[config.mk]
export PLATFORM = ihp-sg13g2
export DESIGN_NAME = flash_frame_loader
export DESIGN_NICKNAME = d
export VERILOG_FILES = /design/src/rtl/rgb_panel_pkg.sv /design/src/rtl/pixel_packer.sv /design/src/rtl/flash_frame_loader.sv
export SDC_FILE = /design/constraint.sdc
export NUM_CORES = 1
export LEC_CHECK = 0
export ABC_CLOCK_PERIOD_IN_PS = 2300
export BUFFER_PORTS_ARGS = -buffer_cell sg13g2_buf_2
export CAP_MARGIN = 10
export CORE_AREA = 18 18 140 143
export CTS_CLUSTER_SIZE = 7
export DETAILED_ROUTE_END_ITERATION = 10
export DIE_AREA = 0 0 158 161
export GPL_ROUTABILITY_DRIVEN = 0
export PLACE_DENSITY = 0.66
export REMOVE_ABC_BUFFERS = 1
export SYNTH_ARGS = -nofsm -noshare
export SYNTH_HDL_FRONTEND = slang
export SYNTH_SLANG_ARGS = --single-unit
[constraint.sdc]
create_clock -name clk -period 2.3 [get_ports clk]
set_input_delay 0.23 -clock clk [delete_from_list [all_inputs] [get_ports clk]]
set_output_delay 0.23 -clock clk [all_outputs]
set_load 0.01 [all_outputs]
[src/rtl/rgb_panel_pkg.sv]
// Shared types for the RGB panel frame path.
// Holds the loader FSM encoding and the pixel width.
package rgb_panel;

  typedef enum logic [1:0] {
    ST_IDLE = 2'd0,
    ST_WAIT = 2'd1,
    ST_CMD  = 2'd2,
    ST_DATA = 2'd3
  } ldr_state_e;

  localparam int PIX_W = 16;

endpackage

[src/rtl/pixel_packer.sv]
// Pairs flash bytes into RGB565 pixels.
// The first byte of a pair is the high half; the strobe fires on the second.
module pixel_packer
  import rgb_panel::*;
(
  input  logic             clk,
  input  logic             rst,
  input  logic             clr_i,
  input  logic [7:0]       byte_i,
  input  logic             valid_i,
  output logic [PIX_W-1:0] pix_o,
  output logic             stb_o
);

  logic       phase_q;
  logic [7:0] hi_q;

  always_ff @(posedge clk or posedge rst) begin
    if (rst) begin
      phase_q <= 1'b0;
      hi_q    <= 8'h00;
    end else if (clr_i) begin
      phase_q <= 1'b0;
    end else if (valid_i) begin
      if (!phase_q) hi_q <= byte_i;
      phase_q <= ~phase_q;
    end
  end

  assign stb_o = valid_i & phase_q & ~clr_i;
  assign pix_o = {hi_q, byte_i};

endmodule

[src/rtl/flash_frame_loader.sv]
// Streams one frame, row by row, from SPI flash into a framebuffer.
// Each row is a separate flash read command.
module flash_frame_loader
  import rgb_panel::*;
#(
  parameter logic [23:0] BASE_ADDR = 24'h040000,
  parameter int          N_COLS    = 64,
  parameter int          N_ROWS    = 32,
  localparam int         FB_W      = $clog2(N_COLS * N_ROWS)
) (
  input  logic            clk,
  input  logic            rst,
  input  logic            load,
  input  logic [7:0]      frame_sel,
  output logic            busy,
  output logic            done,
  output logic [23:0]     fl_addr,
  output logic [15:0]     fl_len,
  output logic            fl_go,
  input  logic            fl_rdy,
  input  logic [7:0]      fl_data,
  input  logic            fl_valid,
  output logic [FB_W-1:0] fb_addr,
  output logic [15:0]     fb_data,
  output logic            fb_we
);

  localparam int COL_W  = $clog2(N_COLS);
  localparam int ROW_W  = $clog2(N_ROWS);
  localparam int ROW_SH = $clog2(N_COLS * 2);
  localparam int FRM_SH = $clog2(N_COLS * N_ROWS * 2);
  localparam logic [15:0] ROW_LEN = 16'(N_COLS * 2);

  ldr_state_e       state_q, state_d;
  logic [7:0]       frame_q;
  logic [ROW_W-1:0] row_q;
  logic [COL_W-1:0] col_q;
  logic [23:0]      fl_addr_q, fl_len_q_ext;
  logic [15:0]      fl_len_q;
  logic [FB_W-1:0]  fb_addr_q;
  logic [15:0]      fb_data_q;
  logic             fb_we_q, done_q;

  logic             accept, in_data, stb;
  logic             col_end, last_row;
  logic [PIX_W-1:0] pix;
  logic [23:0]      cmd_addr;

  assign accept   = (state_q == ST_IDLE) & load;
  assign in_data  = (state_q == ST_DATA);
  assign last_row = (row_q == ROW_W'(N_ROWS - 1));
  assign col_end  = stb & (col_q == COL_W'(N_COLS - 1));

  // Shifts are exact because both frame and row sizes are powers of two.
  assign cmd_addr = BASE_ADDR
                  + (24'(frame_q) << FRM_SH)
                  + (24'(row_q) << ROW_SH);

  pixel_packer u_pack (
    .clk     (clk),
    .rst     (rst),
    .clr_i   (accept),
    .byte_i  (fl_data),
    .valid_i (fl_valid & in_data),
    .pix_o   (pix),
    .stb_o   (stb)
  );

  always_ff @(posedge clk or posedge rst) begin
    if (rst) state_q <= ST_IDLE;
    else     state_q <= state_d;
  end

  always_comb begin
    state_d = state_q;
    unique case (state_q)
      ST_IDLE: if (load)   state_d = ST_WAIT;
      ST_WAIT: if (fl_rdy) state_d = ST_CMD;
      ST_CMD:              state_d = ST_DATA;
      ST_DATA: if (col_end) state_d = last_row ? ST_IDLE : ST_WAIT;
      default:             state_d = ST_IDLE;
    endcase
  end

  always_ff @(posedge clk or posedge rst) begin
    if (rst) begin
      frame_q   <= 8'h00;
      row_q     <= '0;
      col_q     <= '0;
      fl_addr_q <= 24'h0;
      fl_len_q  <= 16'h0;
      fb_addr_q <= '0;
      fb_data_q <= 16'h0;
      fb_we_q   <= 1'b0;
      done_q    <= 1'b0;
    end else begin
      fb_we_q <= stb;
      done_q  <= col_end & last_row;
      if (accept) begin
        frame_q <= frame_sel;
        row_q   <= '0;
        col_q   <= '0;
      end
      if ((state_q == ST_WAIT) && fl_rdy) begin
        fl_addr_q <= cmd_addr;
        fl_len_q  <= ROW_LEN;
      end
      if (stb) begin
        fb_data_q <= pix;
        fb_addr_q <= {row_q, col_q};
        col_q     <= col_end ? '0 : col_q + COL_W'(1);
        if (col_end && !last_row) row_q <= row_q + ROW_W'(1);
      end
    end
  end

  assign fl_len_q_ext = {8'h00, fl_len_q};

  assign busy    = (state_q != ST_IDLE);
  assign fl_go   = (state_q == ST_CMD);
  assign done    = done_q;
  assign fl_addr = fl_addr_q;
  assign fl_len  = fl_len_q_ext[15:0];
  assign fb_addr = fb_addr_q;
  assign fb_data = fb_data_q;
  assign fb_we   = fb_we_q;

endmodule

# After elaboration in Yosys (flattened, before gate mapping)
# Cells that the tools add are included.
# word_totals
in_bits	21
out_inout_bits	71
ff_bits	84
elab_cells	54
# classes
bitwise_logic	8
n_eq_ne	8
mux	13
reduce_logical	9
add_sub_neg	4
# ops
operator	n
$add A21 B12 Y22	1
$add A19 B20 Y21 const A	1
$mux W6	3
$mux W5	3
$pmux W2 S4	1
$add A6 B1 Y6 const B	1
$and A1 B1 Y1	6
$eq A6 B6 Y1 const B	1
$mux W2	3
$reduce_and A3 Y1	2
$reduce_bool A2 Y1	3
$add A5 B1 Y5 const B	1
$eq A5 B5 Y1 const B	1
$eq A2 B2 Y1 const B	2
$ne A2 B2 Y1 const B	2
$mux W1	3
$eq A2 B1 Y1 const B	1
$logic_and A1 B1 Y1	2
$logic_not A2 Y1	1
$ne A2 B1 Y1 const B	1
$not A1 Y1	2
$logic_not A1 Y1	1

# Longest topological paths before layout
# Gate-level depths: netlist of the first run.
# logic_depth
word_depth	8
mapped_depth	8
depth_no_buf	5

# Hierarchy
# Synthesis of the first run repeated with hierarchy kept, for this count alone.
# unflattened
hier_cells	246
area_unflattened_um2	5653.6
# modules_own_cells
module	area_per_inst_um2	cells_each	n_inst	seq_area_each_um2
flash_frame_loader	4940.5	214	1	3184.3
pixel_packer	713.1	32	1	440.9

# Worst setup path before layout of the first run
# No wires, ideal clock.
# synth_timing
path_type	register to register
start	register col_q[1]
end	register row_q[2]
stages_incl_launch_ff	7
arrival_ps	1048
t_required_ps	2178
path_slack_ps	1130
setup_time_ps	122
period_less_slack_ps	1170
path_cell_list	dfrbpq_1 > and4_1 > buf_1 > and4_1 > buf_2 > and4_1 > mux2_1
# synth_via
elab_chain_len	5
# synth_lines
item	line	source
from (decl)	flash_frame_loader.sv:37	logic [COL_W-1:0] col_q;
from (signal assigned)	flash_frame_loader.sv:111	col_q <= col_end ? '0 : col_q + COL_W'(1);
$eq A6 B6 Y1	flash_frame_loader.sv:52	assign col_end = stb & (col_q == COL_W'(N_COLS - 1));
$and A1 B1 Y1	flash_frame_loader.sv:52	
$logic_and A1 B1 Y1	flash_frame_loader.sv:112	if (col_end && !last_row) row_q <= row_q + ROW_W'(1);
$mux W5	flash_frame_loader.sv:112	
$mux W5	flash_frame_loader.sv:108	if (stb) begin
to (signal assigned)	flash_frame_loader.sv:112	
to (decl)	flash_frame_loader.sv:36	logic [ROW_W-1:0] row_q;
# Every way passes these cells.
# A chain may end at the register's enable or synchronous reset.

# Worst setup path after layout of the first run
# layout_timing
start	register u_pack.phase_q
end	register row_q[2]
# layout_via
elab_chain_len	6
# layout_lines
item	line	source
from (decl)	pixel_packer.sv:15	logic phase_q;
from (signal assigned)	pixel_packer.sv:26	phase_q <= ~phase_q;
$and A1 B1 Y1 * (2 in a row)	pixel_packer.sv:30	assign stb_o = valid_i & phase_q & ~clr_i;
$and A1 B1 Y1	flash_frame_loader.sv:52	
$logic_and A1 B1 Y1	flash_frame_loader.sv:112	
$mux W5	flash_frame_loader.sv:112	
$mux W5 *	flash_frame_loader.sv:108	
# Mark *: on every way between the ends. The rest lies on a longest branch, timed or not.

==> flow_metrics.py, run 1 <==
metrics = {
    "routing": {
        "wl_metal4_um": 34,
        "metal2_length_um": 5030,
        "metal3WireLength_um": 4520,
        "wirelength_um": 9590,
        "drc": 0,
        "num_vias": 1919,
        "drt_iter0_markers": 50,
        "wl_per_cell_um": 27.7,
        "dr.pass1.iters": 4,
        "ant_nets": 0,
        "dr.max_layer_used": "Metal4",
        "viasPerCell": 5.55,
    },
    "final_layout": {
        "drive_above_1_share_pct": 24.6,
        "fillCellCount": 854,
        "syn2layout_area_growth_pct": 18.7,
        "antenna_cells": 0,
        "finalNetCount": 363,
        "final_util_pct": 45.5,
        "fin_cells": 346,
    },
    "global_route": {
        "gr-total-overflow": 0,
        "grt_max_degree": 17,
        "antenna_found_initial": 0,
        "grt.total_usage_pct": 5.25,
        "grt_pass1_vias": 2175,
        "grt_pass1_wl_um": 14800,
    },
    "timing": {
        "drv_fanout": 1,
        "slew_violations": 0,
        "clock.fmax_mhz": 687,
        "tns_ns": 0,
        "worst_slew_pin_slew_ns": 0.508,
        "relSlewSlack_pct": 79.7,
        "clock_skew_ns": 0.00293,
        "grt_setup_unrepaired": "false",
        "finalHoldViolations": 0,
        "period_minus_slack_ns": 1.46,
        "finalCritPeriodShare_pct": 63.3,
        "finalSetupViolCount": 0,
    },
    "yosys": {
        "synth-seq-area-share_pct": 64.4,
        "synthesis.area_mm2": 0.00563,
        "synthTopCellsByArea": "dfrbpq_1, mux2_1, buf_1",
        "synth.largest_area_cell": "dfrbpq_1",
        "dominantRegCellSynth": "dfrbpq_1",
        "yosysMostFrequentCell": "dfrbpq_1",
        "netlist_top_cells_count": "dfrbpq_1, mux2_1, buf_1",
        "ys_warn_count": 1,
        "avgSynthCellArea_um2": 22.7,
        "syn_inst": 248,
        "synthDominantCellAreaShare_pct": 64.4,
        "synth_cell_types": 22,
        "ys_seq_elements": 74,
    },
    "cts": {
        "h-tree-depth": 4,
        "numClockSinks": 74,
        "cts.path.max_buffers": 2,
        "numCtsBuffers": 17,
        "clk_pin_slew_worst_paths_ns": 0.03,
        "cts_setup_buffers": 0,
        "ctsHoldBuffers": 0,
        "cts_root_buf": "buf_4",
        "post_cts_resized": 0,
        "cts_tree": "built",
        "clkLatencyLatePin_ns": 0.33,
    },
    "floorplan": {
        "ios": 92,
        "rows": 32,
        "die_h_um": 161,
        "start_util_pct": 38.3,
        "n_tap_cell": 0,
        "dieArea_mm2": 0.0254,
        "core_area_mm2": 0.0147,
        "chipWidth_um": 158,
    },
    "placement": {
        "dp_hpwl_um": 7270,
        "dpl.cell_count": 323,
        "port_buffers": 66,
    },
    "worst_hold_path": {
        "hold_path.class": "input port to register",
    },
    "worst_setup_path": {
        "cp-end-kind": "register",
        "critPathKind": "register to register",
        "start_kind": "register",
        "critPathMaxFanout": 8,
        "worstPathArrival_ns": 1.67,
        "crit_top_cell": "and4_1",
        "critPathMaxStageDelay_ns": 0.42,
        "path_cells": "nand4_1 > inv_4 > and4_1 > and4_1 > mux2_1",
        "cp_slowest_cell": "nand4_1",
        "cp.required_ns": 2.52,
    },
    "pwr": {
        "leakagePower_nw": 543,
        "p_per_area_mw_per_mm2": 609,
        "fin_total_pwr_mw": 4.07,
        "peakVddDrop_mv": 7.66,
    },
    "run_status": {
        "violations": "max-fanout violations",
        "status": "complete, but fails checks",
    },
    "flow_run": {
        "maxCapViolCount": 0,
    },
}
==> registers in the layout, indices dropped and copies added (netlist names) <==
register        cells
fb_data            16
fl_addr            14
fb_addr            11
frame_q             8
u_pack.hi_q         8
col_q               6
row_q               5
state_q             2
done                1
fb_we               1
fl_len              1
u_pack.phase_q      1
==> critical path: cells and delay by family, from the launching register on <==
kind / cells / cell delay (ns)
multiplexers: 1 / 0.16
AND/OR/NAND/NOR: 3 / 0.86
buffers and inverters: 1 / 0.12
flip-flops: 1 / 0.21
==> power breakdown <==
group | internal, mW | total (mW) | switching [mW]
Combinational | 0.402 | 0.703 | 0.301
Clock | 0.531 | 0.872 | 0.340
Sequential | 2.33 | 2.49 | 0.159
Total | 3.27 | 4.07 | 0.800
==> per-stage QoR <==
stage                     instance area, um^2  setup WS [ns]  hold slack, ns
after floorplan                          5500        -0.0811           0.286
after global placement                   6260          0.830           0.273
after detailed placement                 6260          0.753           0.276
after CTS                                6680          0.825          0.0461
after global routing                     6680          0.729          0.0331
final                                    6680          0.844          0.0581
==> final cells by class <==
cell class                      instances  area, um^2  area share [%]
Inverter                                9        54.4           0.815
Clock buffer                           17         392            5.87
Multi-Input combinational cell        127        1630            24.5
Sequential cell                        74        3630            54.3
Tie cell                               25         181            2.72
Clock inverter                          6        32.7           0.489
Timing Repair Buffer                   88         760            11.4
==> layout by cell type, fill, tap and decap left out, drive strengths merged <==
cell and count:
buf 105, dfrbpq 74, mux2 52, tielo 25, o21ai 20, inv 15
nor2 12, nand2 11, a21oi 8, nand3 7, and4 4, a21o 3
nand4 2, xnor2 2, or2 2, nor2b 1, xor2 1, nand2b 1
nor3 1
==> layer usage <==
layer | up-vias | track usage (%)
Metal5 | - | 0
Metal4 | 0 | 0
Metal3 | 8 | 8.87
Metal2 | 860 | 12.4
Metal1 | 1051 | -
==> cell families after synthesis <==
family,count (synthesis),synth area share [%]
flops,74,64.4
mux,52,16.8
buf+inv,46,6.42
simple gates,41,6.32
compound gates,31,5.19
xor+xnor,3,0.774
other cells,1,0.129
==> worst paths after layout <==
check / start / to / slack (ns) / depth (start not counted)
worst max-delay path: u_pack.phase_q / row_q[2] / 0.84 / 5
min in group asynchronous: rst / fb_data[15] / 0.16 / 2
worst min register to register: fb_addr[7] / fb_addr[7] / 0.28 / 2
worst min-delay path: frame_sel[6] / frame_q[6] / 0.06 / 3
max in group asynchronous: rst / fl_addr[7] / 1.49 / 5
worst max register to register: u_pack.phase_q / row_q[2] / 0.84 / 5
Note: power is estimated with default switching activity, not from simulation.
==> run 2: changes to the inputs <==
Settings changed: ABC_CLOCK_PERIOD_IN_PS 2300 to 1400.
Clock period 2.3 ns to 1.4 ns, I/O delays scaled along.
==> run 2 against run 1 <==
- the flow still finishes with violations (max-fanout violations)
- combinational power is 69% higher
- cell count is 6.1% higher
- hold slack worse by 0.038 ns
- global-route usage is 0.17 points higher
- core utilization is 2.0 points higher
- largest cell class unchanged
- wire length is 4.2% higher
- fmax is 15% higher
- worst setup slack worse by 0.71 ns
==> flow_metrics.py, run 2 (same netlist as run 1, synthesis figures left out) <==
metrics = {
    "global_route": {
        "grt.total_usage_pct": 5.42,
        "gr-total-overflow": 0,
        "antenna_found_initial": 0,
        "grt_max_degree": 17,
        "grt_pass1_vias": 2234,
        "grt_pass1_wl_um": 15200,
    },
    "cts": {
        "numClockSinks": 74,
        "h-tree-depth": 4,
        "cts.path.max_buffers": 2,
        "clk_pin_slew_worst_paths_ns": 0.03,
        "clkLatencyLatePin_ns": 0.33,
        "numCtsBuffers": 17,
        "cts_tree": "built",
        "cts_root_buf": "buf_4",
        "post_cts_resized": 0,
    },
    "pwr": {
        "leakagePower_nw": 527,
        "peakVddDrop_mv": 8.09,
        "p_per_area_mw_per_mm2": 962,
    },
    "floorplan": {
        "core_area_mm2": 0.0147,
        "dieArea_mm2": 0.0254,
        "chipWidth_um": 158,
        "rows": 32,
        "die_h_um": 161,
        "ios": 92,
        "start_util_pct": 38.3,
        "n_tap_cell": 0,
    },
    "timing": {
        "period_minus_slack_ns": 1.26,
        "worst_slew_pin_slew_ns": 0.291,
        "finalHoldViolations": 0,
        "whs_ns": 0.0199,
        "drv_fanout": 1,
        "clock_skew_ns": 0.00799,
        "finalSetupViolCount": 0,
        "clock.fmax_mhz": 791,
        "tns_ns": 0,
        "relSlewSlack_pct": 88.4,
        "slew_violations": 0,
        "finalCritPeriodShare_pct": 90.3,
        "grt_setup_unrepaired": "false",
    },
    "routing": {
        "wl_metal4_um": 90,
        "drt_iter0_markers": 74,
        "wl_per_cell_um": 27.2,
        "metal3WireLength_um": 4620,
        "viasPerCell": 5.55,
        "drc": 0,
        "dr.max_layer_used": "Metal4",
        "num_vias": 2038,
        "dr.pass1.iters": 4,
        "metal2_length_um": 5280,
        "wirelength_um": 9990,
        "ant_nets": 0,
    },
    "placement": {
        "port_buffers": 66,
        "dp_hpwl_um": 7460,
        "dpl.cell_count": 330,
    },
    "worst_setup_path": {
        "start_kind": "register",
        "critPathKind": "register to register",
        "r2r-start": "state_q[1]",
        "cp.required_ns": 1.61,
        "cp-end-kind": "register",
        "worstPathArrival_ns": 1.48,
        "startpoint": "state_q[1]",
        "critPathMaxFanout": 8,
    },
    "flow_run": {
        "maxCapViolCount": 0,
    },
    "final_layout": {
        "drive_above_1_share_pct": 25.3,
        "fin_cells": 367,
        "finalNetCount": 384,
        "mostFrequentLayoutCells": "dfrbpq_1, buf_2, mux2_1",
        "syn2layout_area_growth_pct": 24.0,
        "largest_reg_flops": 16,
        "antenna_cells": 0,
    },
    "run_status": {
        "violations": "max-fanout violations",
        "status": "complete, but fails checks",
    },
    "worst_hold_path": {
        "hp-start": "frame_sel[1]",
        "hold_path.class": "input port to register",
    },
}
run 2: final timing paths:
check | endpoint | slack (ns) | cells past startpoint
max | row_q[2] | 0.14 | 5
min | frame_q[1] | 0.02 | 2
max reg2reg | row_q[2] | 0.14 | 5
min reg2reg | fb_addr[8] | 0.29 | 2
max in group asynchronous | fl_addr[10] | 0.88 | 4
min in group asynchronous | fb_data[0] | 0.13 | 2
run 2: layout make-up:
class	instances	area [um^2]
Multi-Input combinational cell	127	1630
Timing Repair Buffer	109	1060
Inverter	9	54.4
Clock buffer	17	392
Fill cell	841	7710
Clock inverter	6	32.7
Sequential cell	74	3630
Tie cell	25	181
run 2: timing repair:
item	CTS	global route
hold endpoints to repair	15	4
hold buffers	12	2
setup buffers	0	0
run 2: routing by layer:
| metal | track usage (%) | up-vias |
|---|---|---|
| Metal5 | 0 | - |
| Metal4 | 0 | 0 |
| Metal3 | 9.29 | 26 |
| Metal2 | 12.7 | 920 |
| Metal1 | - | 1092 |
run 2: power by group:
part           internal [mW]  total [mW]  switching (mW)
clock network          0.873        1.43           0.559
registers               3.83        4.10           0.264
logic                  0.686        1.19           0.505
run 2: through the flow:
stage	util [%]	cell area, um^2	total power [mW]	setup WS, ns
final	47.5	6980	6.72	0.136
after global routing	47.5	6980	7.03	0.0388
after CTS	47.3	6950	6.78	0.146
after detailed placement	43.1	6330	5.32	0.163
after global placement	43.1	6330	5.28	0.205
after floorplan	-	5500	4.78	-0.981
run 2: critical path, stage by stage, from the launching register on:
cell      delay, ns
dfrbpq_1       0.23
nand4_1        0.23
inv_4          0.10
and4_1         0.24
and4_1         0.19
mux2_1         0.15
==> run 3: changes to the inputs <==
Settings changed: ABC_CLOCK_PERIOD_IN_PS 1400 to 1200, SYNTH_HIERARCHICAL set to 1.
Clock period 1.4 ns to 1.2 ns, I/O delays scaled along.
==> run 3 against run 2 <==
- the flow still finishes with violations (max-fanout violations)
- clock skew fell by 0.0050 ns
- sequential cell count did not move
- sequential share of layout area fell by 2.2 points
- first-iteration DRC count rose by 6.8%
==> flow_metrics.py, run 3 <==
metrics = {
    "floorplan": {
        "chipWidth_um": 158,
        "dieArea_mm2": 0.0254,
        "die_h_um": 161,
        "rows": 32,
        "n_tap_cell": 0,
        "core_area_mm2": 0.0147,
        "ios": 92,
        "start_util_pct": 38.5,
    },
    "cts": {
        "cts_root_buf": "buf_4",
        "clk_pin_slew_worst_paths_ns": 0.03,
        "h-tree-depth": 4,
        "cts.path.max_buffers": 2,
        "clkLatencyLatePin_ns": 0.33,
        "cts_tree": "built",
        "numCtsBuffers": 17,
        "numClockSinks": 74,
    },
    "timing": {
        "whs_ns": 0.0231,
        "clock.fmax_mhz": 891,
        "period_minus_slack_ns": 1.12,
        "drv_fanout": 1,
        "finalHoldViolations": 0,
        "relSlewSlack_pct": 91.6,
        "worst_slew_pin_slew_ns": 0.212,
        "slew_violations": 0,
        "finalSetupViolCount": 0,
        "finalCritPeriodShare_pct": 93.5,
        "clock_skew_ns": 0.00295,
    },
    "worst_setup_path": {
        "cp-end-kind": "register",
        "cp.required_ns": 1.42,
        "r2r_slack_ns": 0.08,
        "critPathKind": "register to register",
        "r2r-end": "u_pack/hi_q[2]",
        "r2r-start": "state_q[1]",
        "critPathMaxFanout": 8,
        "start_kind": "register",
        "worstPathArrival_ns": 1.34,
        "ff2ff_path_depth": 8,
    },
    "global_route": {
        "grt.total_usage_pct": 5.58,
        "antenna_found_initial": 0,
        "grt_pass1_vias": 2261,
        "grt_pass1_wl_um": 15600,
        "grt_max_degree": 17,
        "gr-total-overflow": 0,
    },
    "routing": {
        "drt_iter0_markers": 79,
        "drc": 0,
        "ant_nets": 0,
        "wl_per_cell_um": 26.8,
        "wirelength_um": 10100,
        "dr.pass1.iters": 4,
        "num_vias": 1995,
        "viasPerCell": 5.31,
    },
    "final_layout": {
        "final_area_mm2": 0.00728,
        "antenna_cells": 0,
        "syn2layout_area_growth_pct": 28.8,
        "drive_above_1_share_pct": 29.8,
        "fin_cells": 376,
        "finalNetCount": 393,
        "mostFrequentLayoutCells": "dfrbpq_1, buf_2, mux2_1",
        "largest_reg_flops": 16,
    },
    "placement": {
        "dpl.cell_count": 335,
        "dp_hpwl_um": 7520,
        "placed_cell_area_mm2": 0.00653,
        "port_buffers": 66,
    },
    "run_status": {
        "violations": "max-fanout violations",
        "status": "complete, but fails checks",
    },
    "yosys": {
        "synthesis.area_mm2": 0.00565,
        "avgSynthCellArea_um2": 23.0,
        "netlist_top_cells_count": "dfrbpq_1, mux2_1, buf_1",
        "dominantRegCellSynth": "dfrbpq_1",
        "ys_warn_count": 4,
        "ys_seq_elements": 74,
        "synth_cell_types": 26,
        "synthDominantCellAreaShare_pct": 64.1,
        "synth.largest_area_cell": "dfrbpq_1",
        "synth-seq-area-share_pct": 64.1,
        "yosysMostFrequentCell": "dfrbpq_1",
        "syn_inst": 246,
        "synthTopCellsByArea": "dfrbpq_1, mux2_1, buf_1",
    },
    "pwr": {
        "intPower_mw": 5.81,
        "p_per_area_mw_per_mm2": 979,
        "peakVddDrop_mv": 10.7,
        "leakagePower_nw": 516,
        "seqPwrFrac_pct": 60.1,
        "clkPwrFrac_pct": 23.3,
        "p_sw_mw": 1.31,
        "comb_power_share_pct": 16.5,
        "p_sw_share_pct": 18.4,
    },
    "flow_run": {
        "maxCapViolCount": 0,
    },
    "worst_hold_path": {
        "hold_path.class": "input port to register",
        "hp-start": "fl_rdy",
        "hold_end": "state_q[1]",
        "min_delay_path_depth": 3,
    },
}
## run 3: layout make-up
cell class	instances	area, um^2
Inverter	10	61.7
Tie cell	25	181
Multi-Input combinational cell	121	1680
Sequential cell	74	3630
Clock inverter	6	32.7
Fill cell	813	7410
Timing Repair Buffer	123	1310
Clock buffer	17	392
## run 3: cell families (layout without fill, tap and decap cells)
family / count (synthesis) / in the layout / synth area share [%]
other: 1 / 25 / 0.128
buffers and inverters: 50 / 156 / 6.32
flip-flops: 74 / 74 / 64.1
AND/OR/NAND/NOR: 38 / 38 / 6.13
XOR/XNOR: 8 / 8 / 2.05
AO/OA/AOI/OAI: 19 / 19 / 3.24
multiplexers: 56 / 56 / 18.0
## run 3: worst max path at each step
stage,from,to,slack [ns],cells after the start
after CTS,state_q[0],row_q[1],0.02,7
after global routing,state_q[1],row_q[1],-0.008,8
after detailed placement,state_q[0],row_q[1],-0.08,7
after floorplan,state_q[0],row_q[4],-1.68,7
after global placement,state_q[0],fb_data[7],0.0001,7
final,state_q[1],u_pack/hi_q[2],0.08,8
## run 3: per-stage QoR
step | setup WS (ns) | utilization [%] | setup TNS (ns) | power, mW
2_1_floorplan | -1.68 | - | -73.80 | 4.97
3_3_place_gp | 0.000149 | 44.4 | 0 | 5.44
3_5_place_dp | -0.0845 | 44.4 | -1.14 | 5.47
4_1_cts | 0.0193 | 49.2 | 0 | 7.18
5_1_grt | -0.00814 | 49.6 | -0.0425 | 7.44
6_report | 0.0783 | 49.6 | 0 | 7.13
## run 3: power groups by stage
stage	Sequential, mW	Clock [mW]	Combinational (mW)
after floorplan	4.35	0	0.623
after global routing	4.35	1.80	1.29
after global placement	4.31	0	1.13
after detailed placement	4.32	0	1.15
after CTS	4.30	1.70	1.18
final	4.29	1.66	1.18
## run 3: routing by layer
metal / track usage, % / wire length [um]
Metal5: 0 / 0
Metal4: 0 / 47
Metal3: 9.60 / 4840
Metal2: 13.0 / 5190
## run 3: what timing repair did
item,CTS,global route
pin swaps,0,4
gates resized for setup,1,10
setup endpoints to repair,37,31
setup buffers,0,2
hold buffers,16,0
endpoints found under the hold margin,24,0
## run 3: worst max-delay path, cell delays in order, from the launching register on
cell,delay [ns]
dfrbpq_1,0.18
buf_1,0.10
nor2_2,0.06
nand2_2,0.04
inv_1,0.04
buf_1,0.14
nor3_2,0.11
buf_4,0.17
mux2_1,0.17
